File: src/rtl/trap_sequencer_pkg.sv
// Shared trap definitions for the RV32I core: mcause codes, sequencer state
// encoding and the cause-selection helper used by the trap sequencer.
package trap_sequencer_pkg;

  localparam logic [31:0] CAUSE_INST_MISALIGNED = 32'd0;
  localparam logic [31:0] CAUSE_ILLEGAL_INST    = 32'd2;
  localparam logic [31:0] CAUSE_LOAD_MISALIGNED = 32'd4;

  typedef enum logic [2:0] {
    ST_IDLE     = 3'd0,
    ST_FLUSH    = 3'd1,
    ST_REDIRECT = 3'd2,
    ST_HANDLER  = 3'd3,
    ST_HALT     = 3'd4
  } trap_state_e;

  typedef enum logic {
    KIND_TRAP   = 1'b0,
    KIND_RETURN = 1'b1
  } redirect_kind_e;

  // Illegal-instruction outranks misaligned; a misaligned request without the
  // memory qualifier is an instruction-fetch misalignment.
  function automatic logic [31:0] trap_cause(input logic illinst,
                                             input logic mem_misaligned);
    if (illinst)
      return CAUSE_ILLEGAL_INST;
    else if (mem_misaligned)
      return CAUSE_LOAD_MISALIGNED;
    else
      return CAUSE_INST_MISALIGNED;
  endfunction

endpackage

File: src/rtl/trap_sequencer.sv
// Trap / MRET sequencer: drains the pipeline, writes mcause, hands one redirect
// PC to fetch over valid/ready, and halts the core on a trap inside a handler.
module trap_sequencer
  import trap_sequencer_pkg::*;
#(
  parameter logic [31:0] TRAP_VECTOR  = 32'h0000_0000,
  parameter int unsigned FLUSH_CYCLES = 2
) (
  input  logic        clk,
  input  logic        resetb,
  input  logic        initiate_illinst,
  input  logic        initiate_misaligned,
  input  logic        mem_misaligned,
  input  logic        mret,
  input  logic [31:0] csr_mepc,
  input  logic        fetch_ready,
  output logic        redirect_valid,
  output logic [31:0] redirect_pc,
  output logic        flush,
  output logic        mcause_we,
  output logic [31:0] mcause_wdata,
  output logic        in_handler,
  output logic        halted
);

  localparam logic [3:0] FLUSH_INIT = 4'(FLUSH_CYCLES - 1);

  trap_state_e    state_q, state_d;
  redirect_kind_e kind_q, kind_d;
  logic [3:0]     cnt_q, cnt_d;
  logic [31:0]    target_q, target_d;
  logic           redirect_valid_q, redirect_valid_d;
  logic [31:0]    redirect_pc_q, redirect_pc_d;
  logic           flush_q, flush_d;
  logic           mcause_we_q, mcause_we_d;
  logic [31:0]    mcause_wdata_q, mcause_wdata_d;
  logic           in_handler_q, in_handler_d;
  logic           halted_q, halted_d;

  logic           trap_req;
  logic [31:0]    mret_target;

  assign trap_req    = initiate_illinst | initiate_misaligned;
  assign mret_target = csr_mepc & 32'hFFFF_FFFC;

  always_comb begin
    state_d          = state_q;
    kind_d           = kind_q;
    cnt_d            = cnt_q;
    target_d         = target_q;
    redirect_valid_d = redirect_valid_q;
    redirect_pc_d    = redirect_pc_q;
    flush_d          = flush_q;
    mcause_we_d      = 1'b0;
    mcause_wdata_d   = mcause_wdata_q;
    in_handler_d     = in_handler_q;
    halted_d         = halted_q;

    case (state_q)
      ST_IDLE: begin
        if (trap_req) begin
          // Trap wins over a simultaneous MRET: the MRET itself faulted.
          target_d       = TRAP_VECTOR;
          kind_d         = KIND_TRAP;
          mcause_we_d    = 1'b1;
          mcause_wdata_d = trap_cause(initiate_illinst, mem_misaligned);
          flush_d        = 1'b1;
          cnt_d          = FLUSH_INIT;
          state_d        = ST_FLUSH;
        end else if (mret) begin
          target_d = mret_target;
          kind_d   = KIND_RETURN;
          flush_d  = 1'b1;
          cnt_d    = FLUSH_INIT;
          state_d  = ST_FLUSH;
        end
      end

      ST_FLUSH: begin
        flush_d = 1'b1;
        if (cnt_q == 4'd0) begin
          redirect_valid_d = 1'b1;
          redirect_pc_d    = target_q;
          state_d          = ST_REDIRECT;
        end else begin
          cnt_d = cnt_q - 4'd1;
        end
      end

      ST_REDIRECT: begin
        flush_d          = 1'b1;
        redirect_valid_d = 1'b1;
        if (fetch_ready) begin
          redirect_valid_d = 1'b0;
          flush_d          = 1'b0;
          if (kind_q == KIND_TRAP) begin
            in_handler_d = 1'b1;
            state_d      = ST_HANDLER;
          end else begin
            in_handler_d = 1'b0;
            state_d      = ST_IDLE;
          end
        end
      end

      ST_HANDLER: begin
        in_handler_d = 1'b1;
        if (trap_req) begin
          mcause_we_d    = 1'b1;
          mcause_wdata_d = trap_cause(initiate_illinst, mem_misaligned);
          halted_d       = 1'b1;
          flush_d        = 1'b1;
          state_d        = ST_HALT;
        end else if (mret) begin
          target_d = mret_target;
          kind_d   = KIND_RETURN;
          flush_d  = 1'b1;
          cnt_d    = FLUSH_INIT;
          state_d  = ST_FLUSH;
        end
      end

      ST_HALT: begin
        flush_d          = 1'b1;
        halted_d         = 1'b1;
        redirect_valid_d = 1'b0;
      end

      default: begin
        state_d = ST_IDLE;
      end
    endcase
  end

  always_ff @(posedge clk or negedge resetb) begin
    if (!resetb) begin
      state_q          <= ST_IDLE;
      kind_q           <= KIND_TRAP;
      cnt_q            <= 4'd0;
      target_q         <= 32'd0;
      redirect_valid_q <= 1'b0;
      redirect_pc_q    <= 32'd0;
      flush_q          <= 1'b0;
      mcause_we_q      <= 1'b0;
      mcause_wdata_q   <= 32'd0;
      in_handler_q     <= 1'b0;
      halted_q         <= 1'b0;
    end else begin
      state_q          <= state_d;
      kind_q           <= kind_d;
      cnt_q            <= cnt_d;
      target_q         <= target_d;
      redirect_valid_q <= redirect_valid_d;
      redirect_pc_q    <= redirect_pc_d;
      flush_q          <= flush_d;
      mcause_we_q      <= mcause_we_d;
      mcause_wdata_q   <= mcause_wdata_d;
      in_handler_q     <= in_handler_d;
      halted_q         <= halted_d;
    end
  end

  assign redirect_valid = redirect_valid_q;
  assign redirect_pc    = redirect_pc_q;
  assign flush          = flush_q;
  assign mcause_we      = mcause_we_q;
  assign mcause_wdata   = mcause_wdata_q;
  assign in_handler     = in_handler_q;
  assign halted         = halted_q;

endmodule

File: config.mk
export PLATFORM = asap7
export DESIGN_NAME = trap_sequencer
export DESIGN_NICKNAME = d
export VERILOG_FILES = /design/src/rtl/trap_sequencer_pkg.sv /design/src/rtl/trap_sequencer.sv
export SDC_FILE = /design/constraint.sdc
export NUM_CORES = 1
export LEC_CHECK = 0
export BUFFER_PORTS_ARGS = -buffer_cell BUFx2_ASAP7_75t_R
export CORE_MARGIN = 1
export CORE_UTILIZATION = 59
export CORNER = TC
export CTS_CLUSTER_SIZE = 14
export DETAILED_ROUTE_END_ITERATION = 8
export PLACE_DENSITY = 0.88
export SLEW_MARGIN = 20
export SYNTH_ARGS = -nofsm -noshare
export SYNTH_HDL_FRONTEND = slang
export SYNTH_SLANG_ARGS = --single-unit
export TNS_END_PERCENT = 30
File: constraint.sdc
# times in ps, capacitances in fF
create_clock -name clk -period 697 [get_ports clk]
set_input_delay 104.55 -clock clk [delete_from_list [all_inputs] [get_ports clk]]
set_output_delay 104.55 -clock clk [all_outputs]
set_load 1 [all_outputs]
==> qor.yml, run 1 <==
status: "completed"
crit_required_ps: 744
dpl.cell_count: 577
synthArstFlopShare_pct: 100
hold_buffers: 0
pre_cts_slack_ps: 259
die_w_microns: 11.8
cp_max_fo: 38
initial_utilization_pct: 61.2
cts_setup_buffers: 0
cts_made_buffers: 9
synth_adder_area_share_pct: 0
die_h_microns: 11.8
ant_nets: 0
end_kind: "flop"
timing.hold.ws_ps: 27.7
num_rows: 35
viasPerCell: 6.15
drt-initial-drc-count: 127
detail_route.wl_per_cell_microns: 1.63
yosys-top-cells-area: "DFFASRHQNx1 53%, NAND2x1 10%, OA21x2 6.7%, OA211x2 6.2%, BUFx2 4.8%"
fin_crit_ps: 459
cts-root-buf: "BUFx2"
worstSetupPathType: "reg -> reg"
routed-wl-m3_microns: 474
grt_overflow: 0
ys.flop_type: "DFFASRHQNx1"
wl_m4_microns: 94
hold_viol_final: 0
synth_xor_xnor_area_share_pct: 0.285
ys_types: 29
core_area_sq_um: 91.9
port_buffers: 75
ir_worst_vdd_mv: 3.18
grt_max_degree: 73
startpoint_type: "flop"
ys_ff_latch: 79
hpwl_microns: 690
cts_resized: 0
synth_top_area_cell: "DFFASRHQNx1"
boundaryPins: 108
grt_usage_pct: 8.77
period_share_pct: 65.8
synth_comb_area_leader: "compound AO/OA/AOI/OAI gates"
num_vias: 3657
setup_tns_ps: 0
rsz0062_at_grt: "false"
drtPass1Iterations: 2
n_antenna_cell: 0
worstPathArrival_ps: 506
synthToLayoutAreaGrowth_pct: 18.0
grt_pass1_wl_mm: 1.60
slew_violations: 0
synth_area_sq_um: 56.3
synth_compound_area_share_pct: 19.0
synthesis.instances: 374
wl_m2_microns: 320
fin_ws_ps: 238
hp-class: "in -> async"
cap_viol_max_count: 0
relSlewSlack_pct: 19.7
yosys.area_share.simple_pct: 15.6
drc: 0
clock-sinks: 79
synth.yosys.seq_area_share_pct: 53.2
cts_tree: "done"
cts_buffer_depth: 2
drt_wl_total_microns: 970
final_nets: 559
p_leak_nw: 40.7
stdcell_count: 595
clock_latency_ps: 65
p_per_area_nw_per_um2: 10100
grt_pass1_vias: 3618
synth_top_area_share_pct: 53.2
ys_warn_count: 1
finClkSkew_ps: 6.10
gp_congestion: 0.526
setup_violations: 0
reg2regPathDepth: 4
dieArea_sq_um: 138
yosysMostFrequentCell: "DFFASRHQNx1"
synthTopCellsByCount: "79 x DFFASRHQNx1, 65 x NAND2x1, 49 x INVx1"
drive_above_1_share_pct: 33.1
routed.top_layer: "M5"
fmax_mhz: 2180
cts.clk_slew.worst_paths_ps: 39
syn_avg_cell_area_sq_um: 0.150
tightest_slew_ps: 257
htreeDepth: 3
critical path: stages (launching register included):
cell	delay, ps
DFFASRHQNx1	125
INVx1	59
AND4x1	136
BUFx6f	63
OA21x2	35
power breakdown:
group	switching, mW	total (mW)	leakage (nW)	internal [mW]
combinational	0.151	0.319	24.9	0.168
clock	0.0463	0.0808	1.91	0.0345
sequential	0.0464	0.267	13.9	0.220
total	0.244	0.667	40.7	0.423
final timing paths:
| kind | start | end | slack, ps |
|---|---|---|---|
| max | state_q[0]$_DFFE_PN0P_ | redirect_pc[20]$_DFFE_PN0P_ | 238 |
| min | resetb | mcause_wdata[2]$_DFFE_PN0P_ | 28 |
| max reg2reg | state_q[0]$_DFFE_PN0P_ | redirect_pc[20]$_DFFE_PN0P_ | 238 |
| min reg2reg | cnt_q[3]$_DFFE_PN0P_ | cnt_q[3]$_DFFE_PN0P_ | 56 |
| max in group asynchronous | resetb | target_q[20]$_DFFE_PN0P_ | 527 |
| min in group clk | cnt_q[3]$_DFFE_PN0P_ | cnt_q[3]$_DFFE_PN0P_ | 56 |
cells in the final DEF (no fill, tap or decap), drive strengths merged:
cell        n
NOR3        3
AND2        6
AOI22       4
AND3        2
AO21       10
DFFASRHQN  79
BUF        92
OA31        1
TIELO      30
OA211      30
AND4        4
INV        52
XNOR2       1
NAND2      65
OR4         5
OAI22       2
AOI21       6
OR2         3
OA21       37
OAI21       4
TIEHI      79
AO221       1
NOR2        6
OR3         2
AO22        1
cell type report:
class                           count  area (sq um)
Clock buffer                       13          1.34
Tie cell                          109          4.77
Inverter                           49          2.14
Sequential cell                    79          29.9
Multi-Input combinational cell    193          19.6
Fill cell                         469          25.5
Clock inverter                      3         0.262
Timing Repair Buffer               79          6.25
Tap cell                           70          2.04
layer usage:
metal | vias to the layer above | GRT usage, %
M1 | 1367 | -
M6 | 0 | 0
M4 | 81 | 2.66
M2 | 1962 | 18.8
M5 | 0 | 4.54
M7 | - | 0
M3 | 247 | 17.4
through the flow:
step	instance area, sq um	power [mW]	util, %
after CTS	65.8	0.664	71.7
after global routing	66.4	0.694	72.3
final	66.4	0.667	72.3
after detailed placement	64.2	0.585	69.9
after global placement	64.2	0.579	69.9
after floorplan	60.9	0.539	-
registers in the layout, summed over array words and instances, names as in the netlist:
signal	count
flush	1
halted	1
redirect_pc	32
kind_q	1
in_handler	1
mcause_we	1
state_q	3
cnt_q	4
target_q	32
mcause_wdata	2
redirect_valid	1
cells by family (layout without fill, tap and decap cells):
| family | Yosys count | after routing |
|---|---|---|
| buf+inv | 100 | 144 |
| flops | 79 | 79 |
| xor+xnor | 1 | 1 |
| simple gates | 96 | 96 |
| other cells | 2 | 109 |
| compound gates | 96 | 96 |
(Power assumes the default switching activity.)
==> run 2, diff against run 1 <==
CORE_UTILIZATION = 54   (was 59)
PLACE_DENSITY = 0.82   (was 0.88)
clock period = 465 ps   (was 697 ps; I/O delays follow)
==> qor.yml, run 2 (synthesis gave the netlist of run 1 again) <==
gp_congestion: 0.510  # -3.1%
fillerInstances: 543  # +16%
n_antenna_cell: 0  # unchanged
grt_overflow: 0  # unchanged
grt_max_degree: 80  # +9.6%
slew_violations: 0  # unchanged
max_stage_delay_ps: 79  # -57 ps
final_nets: 562  # +0.54%
grt-busiest-layer: "M2"
wl_m2_microns: 317  # -0.94%
cts_setup_buffers: 0  # unchanged
fin_ws_ps: 133  # -105 ps
core_area_sq_um: 101  # +10%
cts_tree: "done"
use_m4_pct: 2.54  # -0.12 points
routed-wl-m3_microns: 456  # -3.8%
timing.hold.ws_ps: 10.9  # -16.7 ps
wl_m4_microns: 105  # +12%
synthToLayoutAreaGrowth_pct: 18.7
num_rows: 37  # +5.7%
rsz0062_at_grt: "false"
setup_tns_ps: 0  # unchanged
p_per_area_nw_per_um2: 14800  # +47%
setup_violations: 0  # unchanged
startpoint_type: "flop"
relSlewSlack_pct: 50.0  # +30 points
status: "completed"
cts-root-buf: "BUFx2"
cap_viol_max_count: 0  # unchanged
drc: 0  # unchanged
clock-sinks: 79  # unchanged
final_common_cell: "BUFx2"
cpLargestDelayFamily: "buffers and inverters"
tightest_slew_ps: 160  # -96.8 ps
worst-path-stages: 5  # +1
cts_buffer_depth: 2  # unchanged
detail_route.wl_per_cell_microns: 1.57  # -3.8%
grtUsagem2_pct: 16.9  # -1.8 points
crit_required_ps: 510  # -234 ps
cp_max_fo: 64  # +68%
viasPerCell: 6.05  # -1.6%
fmax_mhz: 3010  # +38%
die_h_microns: 12.2  # +3.8%
period_share_pct: 71.3  # +5.5 points
worstSetupPathType: "reg -> reg"
crit_slowest_cell: "DFFASRHQNx1"
hp-class: "in -> async"
grt_pass1_wl_mm: 1.56  # -2.2%
fin_util_pct: 65.9  # -6.4 points
worstPathArrival_ps: 377  # -129 ps
cp-endpoint: "redirect_pc[5]$_DFFE_PN0P_"
cts.clk_slew.worst_paths_ps: 36  # -3 ps
drt-initial-drc-count: 81  # -36%
hold_buffers: 0  # unchanged
fin_crit_ps: 332  # -127 ps
ir_worst_vdd_mv: 4.77  # +50%
p_total_uw: 986  # +48%
drive_above_1_share_pct: 33.5  # +0.38 points
num_vias: 3641  # -0.44%
port_buffers: 75  # unchanged
pre_cts_slack_ps: 134  # -126 ps
reg2reg_from: "state_q[0]$_DFFE_PN0P_"
r2r_end: "redirect_pc[5]$_DFFE_PN0P_"
placed_area_sq_um: 64.6  # +0.68%
cts_resized: 0  # unchanged
dpl.cell_count: 584  # +1.2%
drt_wl_total_microns: 944  # -2.7%
drtPass1Iterations: 3  # +1
boundaryPins: 108  # unchanged
path_cells: "BUFx3, INVx1, AND4x1, BUFx6f, OA21x2"
grt_pass1_vias: 3506  # -3.1%
r2r_slack_ps: 133  # -105 ps
grt_usage_pct: 7.96  # -0.82 points
p_leak_nw: 40.7  # about the same
initial_utilization_pct: 55.5  # -5.8 points
cts_made_buffers: 9  # unchanged
cp_num_buf_inv: 3  # +1
end_kind: "flop"
crit_path_start: "state_q[0]$_DFFE_PN0P_"
grtUsagem3_pct: 15.7  # -1.7 points
hpwl_microns: 678  # -1.7%
clock_latency_ps: 64  # about the same
die_w_microns: 12.2  # +3.8%
fin_area_sq_um: 66.8  # +0.64%
final_cell_mix: "86 x BUFx2, 79 x DFFASRHQNx1, 79 x TIEHIx1"
htreeDepth: 3  # unchanged
hold_viol_final: 0  # unchanged
reg2regPathDepth: 5  # +1
ant_nets: 0  # unchanged
finClkSkew_ps: 5.93  # -0.171 ps
dieArea_sq_um: 149  # +7.7%
stdcell_count: 602  # +1.2%
run 2: changes by cell type in the layout (fill, tap and decap cells not counted), sizes merged:
cell	change
INV	-1
BUF	+4
run 2: how the worst min path moves through the flow:
stage	from	end	slack, ps	cells past startpoint
2_1_floorplan	resetb	cnt_q[0]$_DFFE_PN0P_	49	0
3_3_place_gp	cnt_q[3]$_DFFE_PN0P_	cnt_q[3]$_DFFE_PN0P_	55	1
3_5_place_dp	cnt_q[3]$_DFFE_PN0P_	cnt_q[3]$_DFFE_PN0P_	56	1
4_1_cts	csr_mepc[29]	target_q[29]$_DFFE_PN0P_	27	2
5_1_grt	resetb	redirect_pc[6]$_DFFE_PN0P_	4	2
6_report	resetb	redirect_pc[6]$_DFFE_PN0P_	11	2
run 2: layout make-up:
type                            count  area, sq um  share of cell area [%]
Tie cell                          109         4.77                    7.14
Tap cell                           74         2.16                    3.23
Multi-Input combinational cell    193         19.6                    29.4
Clock buffer                       14         1.36                    2.03
Sequential cell                    79         29.9                    44.8
Inverter                           49         2.14                    3.21
Clock inverter                      2        0.146                   0.218
Timing Repair Buffer               82         6.66                    9.98
run 2: layer usage:
| layer | vias to the layer above | share of wire, % |
|---|---|---|
| M1 | 1373 | - |
| M2 | 1933 | 34 |
| M3 | 254 | 48 |
| M4 | 81 | 11 |
| M5 | 0 | 6.9 |
| M6 | 0 | 0 |
| M7 | - | 0 |
run 2: power by group:
group | leakage [nW] | switching [mW] | internal (mW) | total, mW
clock network | 1.69 | 0.0645 | 0.0486 | 0.113
logic | 25.2 | 0.234 | 0.248 | 0.482
registers | 13.9 | 0.0596 | 0.331 | 0.390
total | 40.7 | 0.359 | 0.627 | 0.986
